==> config.mk <==
export PLATFORM = ihp-sg13g2
export DESIGN_NAME = lsu_mem_initiator
export DESIGN_NICKNAME = d
export VERILOG_FILES = /design/src/rtl/lsu_mem_initiator.sv
export SDC_FILE = /design/constraint.sdc
export NUM_CORES = 1
export LEC_CHECK = 0
export BUFFER_PORTS_ARGS = -buffer_cell sg13g2_buf_1
export CAP_MARGIN = 20
export CORE_UTILIZATION = 46
export CTS_BUF_LIST = sg13g2_buf_16
export DETAILED_ROUTE_END_ITERATION = 12
export PLACE_DENSITY = 0.82
export SYNTH_ARGS = -nofsm -noshare
export SYNTH_HDL_FRONTEND = slang
export SYNTH_SLANG_ARGS = --single-unit
==> constraint.sdc <==
create_clock -name CLK -period 1.5 [get_ports CLK]
set_clock_uncertainty 0.05 [all_clocks]
set_input_delay 0.225 -clock CLK [delete_from_list [all_inputs] [get_ports CLK]]
set_output_delay 0.225 -clock CLK [all_outputs]
set_load 0.05 [all_outputs]
==> src/rtl/lsu_mem_initiator.sv <==
// Load/store initiator between the CPU memory stage and a byte-addressed data memory port.
// Aligned requests issue one access; misaligned halfword/word requests are split into byte beats or trapped.
module lsu_mem_initiator #(
  parameter bit MISALIGN_TRAP = 1'b0
) (
  input  logic        CLK,
  input  logic        RST,
  input  logic        req_valid,
  output logic        req_ready,
  input  logic [31:0] req_addr,
  input  logic [1:0]  req_size,
  input  logic        req_sign,
  input  logic        req_store,
  input  logic [31:0] req_wdata,
  output logic        resp_valid,
  output logic [31:0] resp_rdata,
  output logic        resp_misaligned,
  output logic [31:0] mem_addr,
  output logic [1:0]  mem_size,
  output logic        mem_extend_sign,
  output logic [31:0] mem_wdata,
  output logic        mem_wen,
  input  logic [31:0] mem_rdata
);

  typedef enum logic [1:0] {
    IDLE   = 2'd0,
    ACCESS = 2'd1,
    SPLIT  = 2'd2,
    RESP   = 2'd3
  } state_t;

  state_t      state_q, state_d;
  logic [31:0] addr_q, addr_d;
  logic [1:0]  size_q, size_d;
  logic        sign_q, sign_d;
  logic        store_q, store_d;
  logic [31:0] wdata_q, wdata_d;
  logic [1:0]  beat_q, beat_d;
  logic [31:0] asm_q, asm_d;
  logic [31:0] rdata_q, rdata_d;
  logic        mis_q, mis_d;

  logic        req_aligned;
  logic        last_beat;
  logic [3:0]  beat_onehot;
  logic [31:0] asm_merged;
  logic [31:0] split_result;
  logic [7:0]  beat_wbyte;

  assign req_aligned = (req_size == 2'b00)
                    || (req_size == 2'b01 && !req_addr[0])
                    || (req_size[1] && req_addr[1:0] == 2'b00);

  // A misaligned request is either a halfword (2 beats) or a word (4 beats).
  assign last_beat = (size_q == 2'b01) ? (beat_q == 2'd1) : (beat_q == 2'd3);

  // Byte lane gi of the assembled load takes the memory byte on its own beat.
  for (genvar gi = 0; gi < 4; gi++) begin : g_lane
    assign beat_onehot[gi]       = (beat_q == 2'(gi));
    assign asm_merged[8*gi +: 8] = beat_onehot[gi] ? mem_rdata[7:0] : asm_q[8*gi +: 8];
  end

  always_comb begin
    beat_wbyte = wdata_q[7:0];
    case (beat_q)
      2'd1:    beat_wbyte = wdata_q[15:8];
      2'd2:    beat_wbyte = wdata_q[23:16];
      2'd3:    beat_wbyte = wdata_q[31:24];
      default: beat_wbyte = wdata_q[7:0];
    endcase
  end

  always_comb begin
    split_result = asm_merged;
    if (size_q == 2'b01) begin
      split_result = {{16{sign_q & asm_merged[15]}}, asm_merged[15:0]};
    end
  end

  always_comb begin
    state_d = state_q;
    addr_d  = addr_q;
    size_d  = size_q;
    sign_d  = sign_q;
    store_d = store_q;
    wdata_d = wdata_q;
    beat_d  = beat_q;
    asm_d   = asm_q;
    rdata_d = rdata_q;
    mis_d   = mis_q;
    case (state_q)
      IDLE: begin
        if (req_valid) begin
          addr_d  = req_addr;
          size_d  = req_size;
          sign_d  = req_sign;
          store_d = req_store;
          wdata_d = req_wdata;
          beat_d  = 2'd0;
          asm_d   = 32'd0;
          if (req_aligned) begin
            state_d = ACCESS;
          end else if (MISALIGN_TRAP) begin
            state_d = RESP;
            rdata_d = 32'd0;
            mis_d   = 1'b1;
          end else begin
            state_d = SPLIT;
          end
        end
      end
      ACCESS: begin
        state_d = RESP;
        rdata_d = store_q ? 32'd0 : mem_rdata;
        mis_d   = 1'b0;
      end
      SPLIT: begin
        asm_d  = asm_merged;
        beat_d = beat_q + 2'd1;
        if (last_beat) begin
          state_d = RESP;
          rdata_d = store_q ? 32'd0 : split_result;
          mis_d   = 1'b0;
        end
      end
      RESP: begin
        state_d = IDLE;
      end
      default: begin
        state_d = IDLE;
      end
    endcase
  end

  // The memory and register file also update on the falling edge.
  always_ff @(negedge CLK or negedge RST) begin
    if (!RST) begin
      state_q <= IDLE;
      addr_q  <= 32'd0;
      size_q  <= 2'b00;
      sign_q  <= 1'b0;
      store_q <= 1'b0;
      wdata_q <= 32'd0;
      beat_q  <= 2'd0;
      asm_q   <= 32'd0;
      rdata_q <= 32'd0;
      mis_q   <= 1'b0;
    end else begin
      state_q <= state_d;
      addr_q  <= addr_d;
      size_q  <= size_d;
      sign_q  <= sign_d;
      store_q <= store_d;
      wdata_q <= wdata_d;
      beat_q  <= beat_d;
      asm_q   <= asm_d;
      rdata_q <= rdata_d;
      mis_q   <= mis_d;
    end
  end

  always_comb begin
    req_ready       = (state_q == IDLE);
    resp_valid      = (state_q == RESP);
    resp_rdata      = rdata_q;
    resp_misaligned = mis_q;
    mem_addr        = 32'd0;
    mem_size        = 2'b10;
    mem_extend_sign = 1'b0;
    mem_wdata       = 32'd0;
    mem_wen         = 1'b1;
    case (state_q)
      ACCESS: begin
        mem_addr        = addr_q;
        mem_size        = size_q;
        mem_extend_sign = sign_q;
        mem_wdata       = wdata_q;
        mem_wen         = ~store_q;
      end
      SPLIT: begin
        mem_addr        = addr_q + {30'd0, beat_q};
        mem_size        = 2'b00;
        mem_extend_sign = 1'b0;
        mem_wdata       = {24'd0, beat_wbyte};
        mem_wen         = ~store_q;
      end
      default: begin
        mem_wen = 1'b1;
      end
    endcase
  end

endmodule
==> ihp-sg13g2_excerpts/config.mk <==
# From ihp-sg13g2/config.mk (excerpt)
# A value set with ?= is a default, which the design's own settings replace.
export DONT_USE_CELLS += \
sg13g2_lgcp_1 \
sg13g2_sighold \
sg13g2_slgcp_1 \
sg13g2_dfrbp_2
export MIN_ROUTING_LAYER    ?= Metal2
export MAX_ROUTING_LAYER    ?= Metal5
==> ihp-sg13g2_excerpts/tech.lef <==
# From ihp-sg13g2/lef/sg13g2_tech.lef (excerpt)
LAYER Metal2
  TYPE ROUTING ;
  DIRECTION VERTICAL ;
  PITCH 0.48 ;
  WIDTH 0.20 ;
END Metal2
LAYER Metal3
  TYPE ROUTING ;
  DIRECTION HORIZONTAL ;
  PITCH 0.42 ;
  WIDTH 0.20 ;
END Metal3
LAYER Metal4
  TYPE ROUTING ;
  DIRECTION VERTICAL ;
  PITCH 0.48 ;
  WIDTH 0.20 ;
END Metal4
LAYER Metal5
  TYPE ROUTING ;
  DIRECTION HORIZONTAL ;
  PITCH 0.42 ;
  WIDTH 0.20 ;
END Metal5
# From ihp-sg13g2/lef/sg13g2_stdcell.lef (excerpt)
SITE CoreSite
  CLASS CORE ;
  SIZE 0.48 BY 3.78 ;
END CoreSite
==> ihp-sg13g2_excerpts/setRC.tcl <==
# From ihp-sg13g2/setRC.tcl (excerpt)
# kohm/um and pF/um, for estimates until the routed wires are extracted.
set_layer_rc -layer Metal2 -resistance 2.53519E-03 -capacitance 1.69121E-04
set_layer_rc -layer Metal3 -resistance 1.54329E-03 -capacitance 1.82832E-04
set_layer_rc -layer Metal4 -resistance 6.31424E-04 -capacitance 1.66454E-04
set_layer_rc -layer Metal5 -resistance 6.84051E-04 -capacitance 8.57431E-05
set_wire_rc -signal -resistance 2.07259E-03 -capacitance 1.73072E-04
set_wire_rc -clock -resistance 2.48603E-03 -capacitance 1.44812E-04
==> ihp-sg13g2_excerpts/cells.lib <==
/* An excerpt, not the whole library; the values are those that the flow read. It holds, for a
   selection of cell families, the type with the most total area after synthesis of run 1.
   Everything else is left out. */
/* ihp-sg13g2/lib/sg13g2_stdcell_typ_1p20V_25C.lib */
library (sg13g2_stdcell_typ_1p20V_25C) {
  delay_model : table_lookup;
  capacitive_load_unit (1,pf);
  leakage_power_unit : "1pW";
  time_unit : "1ns";
  voltage_unit : "1V";
  nom_temperature : 25;
  nom_voltage : 1.2;
  operating_conditions (sg13g2_stdcell_typ_1p20V_25C) {
    process : 1;
    temperature : 25;
    voltage : 1.2;
  }
  cell (sg13g2_dfrbpq_1) {
    area : 48.9888;
    cell_leakage_power : 510.516;
    pin (Q) {
      direction : "output";
      function : "IQ";
    }
    pin (CLK) {
      direction : "input";
      capacitance : 0.00276968;
    }
    pin (D) {
      direction : "input";
      capacitance : 0.00141962;
    }
    pin (RESET_B) {
      direction : "input";
      capacitance : 0.00508666;
    }
    ff (IQ,IQN) {
      clear : "RESET_B'";
      clocked_on : "CLK";
      next_state : "D";
    }
  }
  cell (sg13g2_mux2_1) {
    area : 18.144;
    cell_leakage_power : 246.339;
    pin (X) {
      direction : "output";
      function : "(!S*A0)+(S*A1)";
    }
    pin (A0) {
      direction : "input";
      capacitance : 0.00278055;
    }
    pin (A1) {
      direction : "input";
      capacitance : 0.00288461;
    }
    pin (S) {
      direction : "input";
      capacitance : 0.00505031;
    }
  }
  cell (sg13g2_nand2_1) {
    area : 7.2576;
    cell_leakage_power : 81.2456;
    pin (Y) {
      direction : "output";
      function : "!(A*B)";
    }
    pin (A) {
      direction : "input";
      capacitance : 0.00288593;
    }
    pin (B) {
      direction : "input";
      capacitance : 0.00297812;
    }
  }
  cell (sg13g2_o21ai_1) {
    area : 9.072;
    cell_leakage_power : 126.64;
    pin (Y) {
      direction : "output";
      function : "!((A1+A2)*B1)";
    }
    pin (A1) {
      direction : "input";
      capacitance : 0.00337155;
    }
    pin (A2) {
      direction : "input";
      capacitance : 0.0033406;
    }
    pin (B1) {
      direction : "input";
      capacitance : 0.00320963;
    }
  }
}
[After elaboration in Yosys (flattened, before gate mapping)]
Index checks and enable logic that the tools add are counted.
Cells by class
  equality and inequality tests: 10
  add/subtract/negate cells: 2
  multiplexer cells: 26
  reductions and logical operators: 16
  bitwise gates (word level): 2
Operators by type and width (count)
  $pmux W32 S2: 4
  $mux W32: 5
  $add A32 B2 Y32: 1
  $mux W8: 4
  $pmux W8 S3: 1
  $eq A2 B1 Y1 const B: 4
  $eq A2 B2 Y1 const B: 4
  $logic_not A2 Y1: 4
  $mux W2: 4
  $pmux W2 S2: 2
  $pmux W2 S4: 1
  $reduce_and A2 Y1: 4
  $mux W1: 4
  $ne A2 B2 Y1 const B: 2
  $reduce_bool A2 Y1: 2
  $add A2 B1 Y2 const B: 1
  $logic_and A1 B1 Y1: 2
  $logic_or A1 B1 Y1: 2
  $pmux W1 S2: 1
  $reduce_or A2 Y1: 1
  $and A1 B1 Y1: 1
  $logic_not A1 Y1: 1
  $not A1 Y1: 1
Word-level totals
  flip-flop bits (word level): 137
  output and inout port bits: 103
  logic and storage cells: 66

[Longest topological paths before layout]
Gate-level depths: netlist of run 1.
  depth in word-level cells: 7
  gate-level depth with buffers: 9
  gate-level depth less buffers: 5

[Cells and area after synthesis of run 1, for the excerpt's cell types]
Cells by type
  dfrbpq_1: count 136, total area 6662.5 um^2
  mux2_1: count 108, total area 1959.6 um^2
  o21ai_1: count 60, total area 544.3 um^2
  nand2_1: count 73, total area 529.8 um^2
  types not in the excerpt (31): count 362, total area 3716.2 um^2
  total: count 739, total area 13412.3 um^2

==> results by group, run 1 <==
Outcome
  • Status: complete, but fails checks
  • Failing checks: max-fanout violations, negative setup slack

Hold path
  • Hold crit path type: register to register
  • Hold path start: asm_q[11]

Layout
  • Share of layout cells above drive strength 1: 32.25%
  • P&R area growth vs syn: 73.41%
  • Area occupied by multi-input gates: 6247 sq um
  • Final instance area: 23,260 sq um
  • Antenna cells: 0
  • Fill count: 791
  • Total area of sequential cells: 6737 sq um
  • Fin nets: 1,486

Synth
  • Warnings, synthesis: 1
  • Distinct cells, synth: 35
  • Synth Instances: 739
  • Commonest cells in the netlist: dfrbpq_1, mux2_1, nand2_1
  • Register area share after synthesis: 49.67%
  • Yosys top cell area share: 49.67%
  • Synth area leader: dfrbpq_1
  • Area contributors post-synth: dfrbpq_1, mux2_1, o21ai_1
  • Flops & latches, synth: 136
  • Mapped Nets: 842
  • Synthesized cell area: 13,410 sq um
  • Post-synth top flop: dfrbpq_1
  • Syn Area/Cell: 18.15 sq um
  • Most common cell in the netlist: dfrbpq_1

Power and ir drop
  • Clk pwr share: 27.0%
  • Total power draw: 28.45 mW
  • Worst VDD drop: 0.01523 V
  • PD cells: 1223 nW/um^2
  • NetSw: 10.18 mW
  • Logic pwr share: 44.8%
  • P_int: 18.27 mW
  • Leak: 652.5 nW
  • Reg power frac: 28.1%
  • Sw frac: 35.77%

Detailed routing
  • Metal4 wire length: 7653 um
  • ANT nets after route: 0
  • Initial DRC count: 1,082
  • Drt drc: 0
  • Wire per inst: 39.07 um
  • Vias/cell: 6.726
  • Drt total wl: 54,270 um
  • Metal2 WL: 26,010 um
  • Metal3 routed WL: 20,490 um
  • Total number of vias: 9,343
  • Drt pass-1 iters: 5

Clocking
  • Hold buffers post-CTS: 0
  • Worst-Skew Late Latency: 0.33 ns
  • CTS tree: built
  • Cts bufs inserted: 49
  • Clock Tree Buf Depth: 3
  • Clock sink count: 136
  • H-Tree Depth: 5
  • Clock root cell: buf_16
  • Worst-path clk slew: 0.04 ns

Placed design
  • Post-DP HPWL: 26,410 um
  • # port buffers: 204
  • Routability cong.: 0.5857
  • Placed cell area: 18,300 sq um

STA
  • Worst setup margin: -1.351 ns
  • RSZ-0062 raised after global routing: true
  • Rel. slew slack: 88.71%
  • Setup violators final: 123
  • Pins over their fanout limit: 1
  • Final hold vios: 0
  • Worst hold slack: 0.2524 ns
  • Pins over their slew limit: 0
  • Actual slew at the worst max-slew pin: 0.2830 ns

GRT
  • Initial antenna violation count: 0
  • GRT Util Overall: 14.99%
  • Overflow after GRT: 0
  • Vias in the first global route: 8,540
  • Largest net degree at the start of global routing: 17
  • First-pass GRT wire length: 69,850 um

Run
  • Max cap viols: 0

Floorplanning
  • Initial core utilization: 47.33%
  • Die Area: 42,340 sq um
  • Die Span Y: 205.8 um
  • Core area: 28,340 sq um
  • FP Rows: 44
  • Tap Count: 0
  • Die Wd: 205.8 um
  • Ports: 206

Worst setup path
  • Max FO, Critical Path: 6
  • Nature of the critical path startpoint: register
  • Required time of the critical path: 1.22 ns
  • R2r startpoint: state_q[0]
  • Setup CP Type: register to output pin
  • CP Capture Type: output pin
  • Critical path arrival: 2.58 ns
  • Crit. Startpoint: addr_q[4]
[metrics by stage]
| step | TNS, ns | worst slack, ns | instances | util (%) |
|---|---|---|---|---|
| after floorplan | -36.01 | -0.6799 | 739 | - |
| after global placement | -74.95 | -0.6869 | 1094 | 64.58 |
| after detailed placement | -78.80 | -0.7290 | 1094 | 64.58 |
| after CTS | -69.18 | -1.153 | 1342 | 79.32 |
| after global routing | -85.37 | -1.447 | 1389 | 82.07 |
| final | -76.16 | -1.351 | 1389 | 82.07 |
[metal layers]
layer   global-route usage (%)  up-vias  part of all wire (%)
Metal2                   40.38     4456                    48
Metal3                   19.67      866                    38
Metal4                   2.476       24                    14
Metal1                       -     3997                     -
Metal5                       0        -                  0.20
[sequential cells by signal, indices dropped and copies added (netlist names)]
register and count:
store_q 1, size_q 2, asm_q 32, sign_q 1
resp_rdata 32, wdata_q 32, state_q 2, beat_q 2
addr_q 32
[final timing paths]
check	to	slack [ns]	cells after the start
max	mem_addr[27]	-1.35	8
min	asm_q[11]	0.25	2
max reg2reg	state_q[1]	-0.52	23
min reg2reg	asm_q[11]	0.25	2
max in group asynchronous	wdata_q[20]	0.24	4
min in group asynchronous	resp_rdata[7]	0.93	2
[power groups by stage]
stage,Sequential [mW],Clock [mW],Combinational [mW]
after detailed placement,7.75,0.389,10.4
final,8.00,7.69,12.8
after CTS,7.87,7.32,11.6
after global placement,7.68,0.389,10.3
after global routing,8.07,7.94,13.2
after floorplan,8.11,0.389,6.10
[worst max-delay path, stage by stage (launching register included)]
cell and delay [ns]:
dfrbpq_1 0.22, nand2_2 0.09, nor4_2 0.22, nand4_1 0.28, buf_4 0.18, buf_8 0.09, or3_1 0.21, a21oi_2 0.10
buf_8 0.10
[layout by cell type, fill, tap and decap left out, drive strengths merged]
master / count
tielo: 1
mux2: 109
or3: 12
or2: 6
a22oi: 41
dfrbpq: 136
nor2b: 7
xnor2: 7
xor2: 14
inv: 166
buf: 581
nand2b: 5
nor3: 2
and2: 34
nor4: 12
a21oi: 26
nand3: 11
nand4: 10
nor2: 43
and4: 3
a221oi: 16
o21ai: 60
a21o: 9
and3: 4
nand2: 74
[timing repair]
action / in CTS / in global routing
cloned: 0 / 0
pin swaps: 54 / 49
setup endpoints to repair: 135 / 151
setup buffers: 75 / 60
gates resized for setup: 149 / 74
endpoints found under the hold margin: 0 / 0
[area by class of cell]
| type | count | area share [%] |
|---|---|---|
| tie cells | 1 | 0.03120 |
| clock buffers | 49 | 9.555 |
| repair buffers | 532 | 30.66 |
| clock inverters | 144 | 3.370 |
| multi-input cells | 505 | 26.86 |
| flip-flops and latches | 136 | 28.96 |
| inverters | 22 | 0.5694 |
[cells by family (layout without fill, tap and decap cells)]
| kind of cell | Yosys count | in the layout | share of synthesized area [%] |
|---|---|---|---|
| multiplexers | 109 | 109 | 14.76 |
| AO/OA/AOI/OAI | 152 | 152 | 12.00 |
| XOR/XNOR | 21 | 21 | 2.273 |
| buffers and inverters | 97 | 747 | 6.547 |
| other | 1 | 1 | 0.05411 |
| flip-flops | 136 | 136 | 49.67 |
| AND/OR/NAND/NOR | 223 | 223 | 14.69 |
(Power assumes the default switching activity.)
==> inputs of run 2 (changes only) <==
==> constraint.sdc (replaced) <==
create_clock -name CLK -period 1.5 [get_ports CLK]
set_clock_uncertainty 0.05 [all_clocks]
set_input_delay 0.075 -clock CLK [delete_from_list [all_inputs] [get_ports CLK]]
set_output_delay 0.075 -clock CLK [all_outputs]
set_load 0.05 [all_outputs]
==> results by group, run 2 (synthesized netlist as in run 1, its figures left out) <==
Hold path
  • Hold crit path type: register to register

STA
  • Rel. slew slack: 91.15%
  • Pins over their slew limit: 0
  • Setup TNS Final: -51.04 ns
  • Setup violators final: 75
  • Worst hold slack: 0.2457 ns
  • Final hold vios: 0
  • Pins over their fanout limit: 1
  • Worst setup margin: -0.9971 ns
  • RSZ-0062 raised after global routing: true
  • Actual slew at the worst max-slew pin: 0.2220 ns

Clocking
  • Clock sink count: 136
  • Clock root cell: buf_16
  • CTS tree: built
  • Cts bufs inserted: 49
  • Worst-Skew Late Latency: 0.33 ns
  • H-Tree Depth: 5
  • Clock Tree Buf Depth: 3
  • Worst-path clk slew: 0.03 ns

Layout
  • Post-Layout Cell Count: 1,330
  • P&R area growth vs syn: 66.43%
  • Share of layout cells above drive strength 1: 29.85%
  • Commonest non-fill, non-tap cell in the layout: buf_1
  • Antenna cells: 0
  • Commonest non-fill, non-tap cells in the layout: buf_1, inv_1, buf_8
  • Fin nets: 1,427

Detailed routing
  • Initial DRC count: 696
  • ANT nets after route: 0
  • Total number of vias: 8,385
  • Vias/cell: 6.305
  • Drt drc: 0
  • Drt total wl: 45,120 um
  • Wire per inst: 33.93 um
  • Drt pass-1 iters: 5

Power and ir drop
  • Worst VDD drop: 0.02884 V
  • PD cells: 1217 nW/um^2
  • Leak: 668.5 nW

Worst setup path
  • Most used cell along the critical path: buf_8
  • Required time of the critical path: 1.37 ns
  • R2R setup slack: 0.02 ns
  • CP max stage delay: 0.22 ns
  • Critical path arrival: 2.37 ns
  • Setup CP Type: register to output pin
  • Cell Chain, Critical Path: nand2_2, nor4_2, buf_2, buf_8, nand4_1, xor2_1, nor2_2, buf_8
  • CP Capture Type: output pin
  • Nature of the critical path startpoint: register
  • Worst path slowest cell: nor4_2
  • Max FO, Critical Path: 6

Outcome
  • Status: complete, but fails checks
  • Failing checks: max-fanout violations, negative setup slack

Floorplanning
  • Initial core utilization: 47.33%
  • Ports: 206
  • Die Area: 42,340 sq um
  • Core area: 28,340 sq um
  • Die Span Y: 205.8 um
  • Tap Count: 0
  • FP Rows: 44
  • Die Wd: 205.8 um

Placed design
  • # port buffers: 204
  • Dpl cells: 1,086
  • Routability cong.: 0.5810
  • Post-DP HPWL: 26,550 um

GRT
  • GRT Util Overall: 13.83%
  • Overflow after GRT: 0
  • First-pass GRT wire length: 65,310 um
  • Vias in the first global route: 8,147
  • Initial antenna violation count: 0
  • Largest net degree at the start of global routing: 17

Run
  • Max cap viols: 0
-- run 2: cell types whose count changed in the layout (fill, tap and decap cells not counted), sizes merged --
cell	before	now
buf	581	522
-- run 2: per-layer routing --
layer / global-route usage [%] / wire length (um)
Metal3: 18.64 / 17430
Metal2: 37.89 / 23940
Metal4: 1.007 / 3698
Metal5: 0 / 55
-- run 2: worst max-delay path, delay by kind of cell (launching register included) --
| family | cells | cell delay [ns] |
|---|---|---|
| xor+xnor | 1 | 0.17 |
| buf+inv | 3 | 0.38 |
| flops | 1 | 0.19 |
| simple gates | 4 | 0.56 |
-- run 2: final cells by class --
type,instances,area (sq um)
fill,954,6017
clock inverter,144,783.8
multi-input combinational,505,6165
sequential,136,6737
timing repair buffer,473,6283
inverter,22,125.2
clock buffer,49,2223
tie,1,7.258
-- run 2: final timing paths --
| path | startpoint | end | cells past startpoint |
|---|---|---|---|
| min in group asynchronous | RST | store_q | 2 |
| worst max-delay path | addr_q[7] | mem_addr[12] | 8 |
| worst max register to register | state_q[0] | resp_rdata[13] | 11 |
| max in group asynchronous | RST | wdata_q[9] | 4 |
| worst min register to register | asm_q[20] | asm_q[20] | 2 |
| worst min-delay path | asm_q[20] | asm_q[20] | 2 |
-- run 2: timing repair --
item | in CTS | in global routing
endpoints found under the setup margin | 168 | 148
pin swaps | 33 | 46
setup buffers | 24 | 31
cloned | 0 | 0
hold buffers | 0 | 0
resized for setup | 158 | 64
-- run 2: per-stage QoR --
stage	setup slack, ns	power [mW]	util [%]	instance area [sq um]
after CTS	-0.8949	26.20	76.81	21770
after global routing	-1.063	28.18	78.77	22320
final	-0.9971	27.18	78.77	22320
after detailed placement	-0.5932	18.27	63.07	17870
after floorplan	-0.5299	14.32	-	14030
after global placement	-0.5563	17.98	63.07	17870
-- run 2: report_power, final --
group | switching, mW | internal, mW | total, mW
sequential | 0.748 | 7.21 | 7.96
clock | 2.43 | 5.04 | 7.47
combinational | 6.13 | 5.62 | 11.7
==> inputs of run 3 (changes only) <==
--- a/config.mk
+++ b/config.mk
@@ -7,10 +7,10 @@
 export LEC_CHECK = 0
 export BUFFER_PORTS_ARGS = -buffer_cell sg13g2_buf_1
 export CAP_MARGIN = 20
-export CORE_UTILIZATION = 46
+export CORE_UTILIZATION = 54
 export CTS_BUF_LIST = sg13g2_buf_16
 export DETAILED_ROUTE_END_ITERATION = 12
-export PLACE_DENSITY = 0.82
+export PLACE_DENSITY = 0.93
 export SYNTH_ARGS = -nofsm -noshare
 export SYNTH_HDL_FRONTEND = slang
 export SYNTH_SLANG_ARGS = --single-unit
==> constraint.sdc (replaced) <==
create_clock -name CLK -period 1.5 [get_ports CLK]
set_clock_uncertainty 0.05 [all_clocks]
set_input_delay 0.075 -clock CLK [delete_from_list [all_inputs] [get_ports CLK]]
set_output_delay 0.075 -clock CLK [all_outputs]
set_load 0.02 [all_outputs]
==> results by group, run 3 (synthesized netlist as in run 1, its figures left out) <==
Outcome
  • Status: complete, but fails checks
  • Failing checks: max-fanout violations, negative setup slack

Clocking
  • Clock sink count: 136
  • Cts bufs inserted: 49
  • Clock root cell: buf_16
  • H-Tree Depth: 5
  • Clock Tree Buf Depth: 3
  • Hold buffers post-CTS: 0
  • Worst-path clk slew: 0.05 ns
  • CTS tree: built
  • Worst-Skew Late Latency: 0.34 ns

STA
  • Pins over their fanout limit: 1
  • Pins over their slew limit: 0
  • RSZ-0062 raised after global routing: true
  • Setup violators final: 99
  • Final hold vios: 0
  • Rel. slew slack: 88.35%
  • Actual slew at the worst max-slew pin: 0.2921 ns
  • Setup TNS Final: -59.45 ns
  • Worst setup margin: -1.187 ns

GRT
  • Initial antenna violation count: 0
  • GRT Util Overall: 16.06%
  • First-pass GRT wire length: 66,030 um
  • Overflow after GRT: 0
  • Vias in the first global route: 8,311
  • Largest net degree at the start of global routing: 17

Worst setup path
  • Top Family by Delay on Critical Path: simple AND/OR/NAND/NOR gates
  • Setup CP Type: register to output pin
  • Most used cell along the critical path: buf_8
  • Nature of the critical path startpoint: register
  • Critical path arrival: 2.56 ns
  • CP Capture Type: output pin
  • Worst path bufs/invs: 3
  • Max FO, Critical Path: 6
  • CP max stage delay: 0.25 ns
  • Cell Chain, Critical Path: nand2b_1, nor4_2, nand4_1, buf_4, buf_8, o21ai_1, a21oi_2, buf_8
  • Required time of the critical path: 1.37 ns
  • Worst path slowest cell: nand4_1

Floorplanning
  • FP Rows: 41
  • Initial core utilization: 55.14%
  • Die Area: 37,100 sq um
  • Core area: 24,330 sq um
  • Tap Count: 0
  • Die Span Y: 192.6 um
  • Ports: 206
  • Die Wd: 192.6 um

Detailed routing
  • Metal3 routed WL: 19,880 um
  • ANT nets after route: 0
  • Drt total wl: 55,320 um
  • Initial DRC count: 1,295
  • Drt drc: 0
  • Metal4 wire length: 9281 um
  • Wire per inst: 41.87 um
  • Drt pass-1 iters: 5
  • Total number of vias: 9,610
  • Vias/cell: 7.275
  • Metal2 WL: 25,920 um

Layout
  • P&R area growth vs syn: 61.19%
  • Fin nets: 1,418
  • Antenna cells: 0
  • Post-Layout Cell Count: 1,321
  • Commonest non-fill, non-tap cells in the layout: buf_1, inv_1, buf_8
  • Commonest non-fill, non-tap cell in the layout: buf_1
  • Share of layout cells above drive strength 1: 29.83%
  • Fill count: 546

Hold path
  • Hold crit path type: register to register

Placed design
  • # port buffers: 204
  • Routability cong.: 0.5886
  • Dpl cells: 1,076
  • Post-DP HPWL: 26,330 um

Power and ir drop
  • PD cells: 1202 nW/um^2
  • Leak: 464.9 nW
  • Worst VDD drop: 0.01271 V

Run
  • Max cap viols: 0
[run 3: cell types whose count changed in the layout (fill, tap and decap cells not counted), moves of 3 or more]
cell	previous run	this run
buf_1	268	261
buf_16	56	49
buf_2	31	61
buf_4	22	25
buf_8	145	117
[run 3: worst register-to-register path, stage delays in order (launching register included)]
cell      delay (ns)
dfrbpq_2        0.19
buf_1           0.08
buf_8           0.09
nor2b_2         0.08
buf_2           0.13
buf_8           0.10
and2_2          0.14
a21oi_2         0.13
or2_2           0.22
buf_8           0.10
o21ai_1         0.19
[run 3: per-layer routing]
layer / vias up / share of wire, % / global-route usage [%]
Metal3: 1052 / 36 / 20.91
Metal4: 36 / 17 / 2.500
Metal1: 3858 / - / -
Metal5: - / 0.42 / 0
Metal2: 4664 / 47 / 43.55
[run 3: worst paths after layout]
check / cells past startpoint / to / slack (ns) / start
setup / recovery: 8 / mem_addr[30] / -1.19 / addr_q[8]
max in group asynchronous: 4 / addr_q[28] / 0.03 / RST
hold / removal: 2 / asm_q[6] / 0.26 / asm_q[6]
hold reg to reg: 2 / asm_q[6] / 0.26 / asm_q[6]
setup reg to reg: 10 / resp_rdata[16] / -0.18 / state_q[0]
min in group asynchronous: 2 / asm_q[5] / 0.85 / RST
[run 3: repair_timing]
item | in CTS | in global routing
setup buffers | 7 | 48
setup endpoints to repair | 193 | 203
pin swaps | 30 | 35
resized for setup | 94 | 207
[run 3: stage by stage]
step / total power [mW] / utilization [%] / hold slack (ns) / setup WS (ns) / instance area (sq um)
floorplan: 13.07 / - / 0.2232 / -0.4412 / 13980
global placement: 15.09 / 67.62 / 0.2225 / -0.5438 / 16450
detailed placement: 15.45 / 67.71 / 0.2256 / -0.6197 / 16470
CTS: 23.30 / 81.99 / 0.2359 / -1.016 / 19950
global route: 26.71 / 88.89 / 0.2688 / -1.260 / 21620
finish: 25.99 / 88.89 / 0.2563 / -1.187 / 21620
[run 3: report_power, final]
part | internal [mW] | switching (mW) | total, mW
Clock | 5.04 | 2.73 | 7.78
Sequential | 7.18 | 0.879 | 8.05
Combinational | 4.82 | 5.34 | 10.2
[run 3: final cells by class]
cell class | instances | area (sq um) | area share [%]
clock buffer | 49 | 2223 | 10.28
clock inverter | 144 | 783.8 | 3.625
tie | 1 | 7.258 | 0.03357
inverter | 22 | 121.6 | 0.5622
timing repair buffer | 464 | 5570 | 25.76
multi-input combinational | 505 | 6183 | 28.60
sequential | 136 | 6733 | 31.14
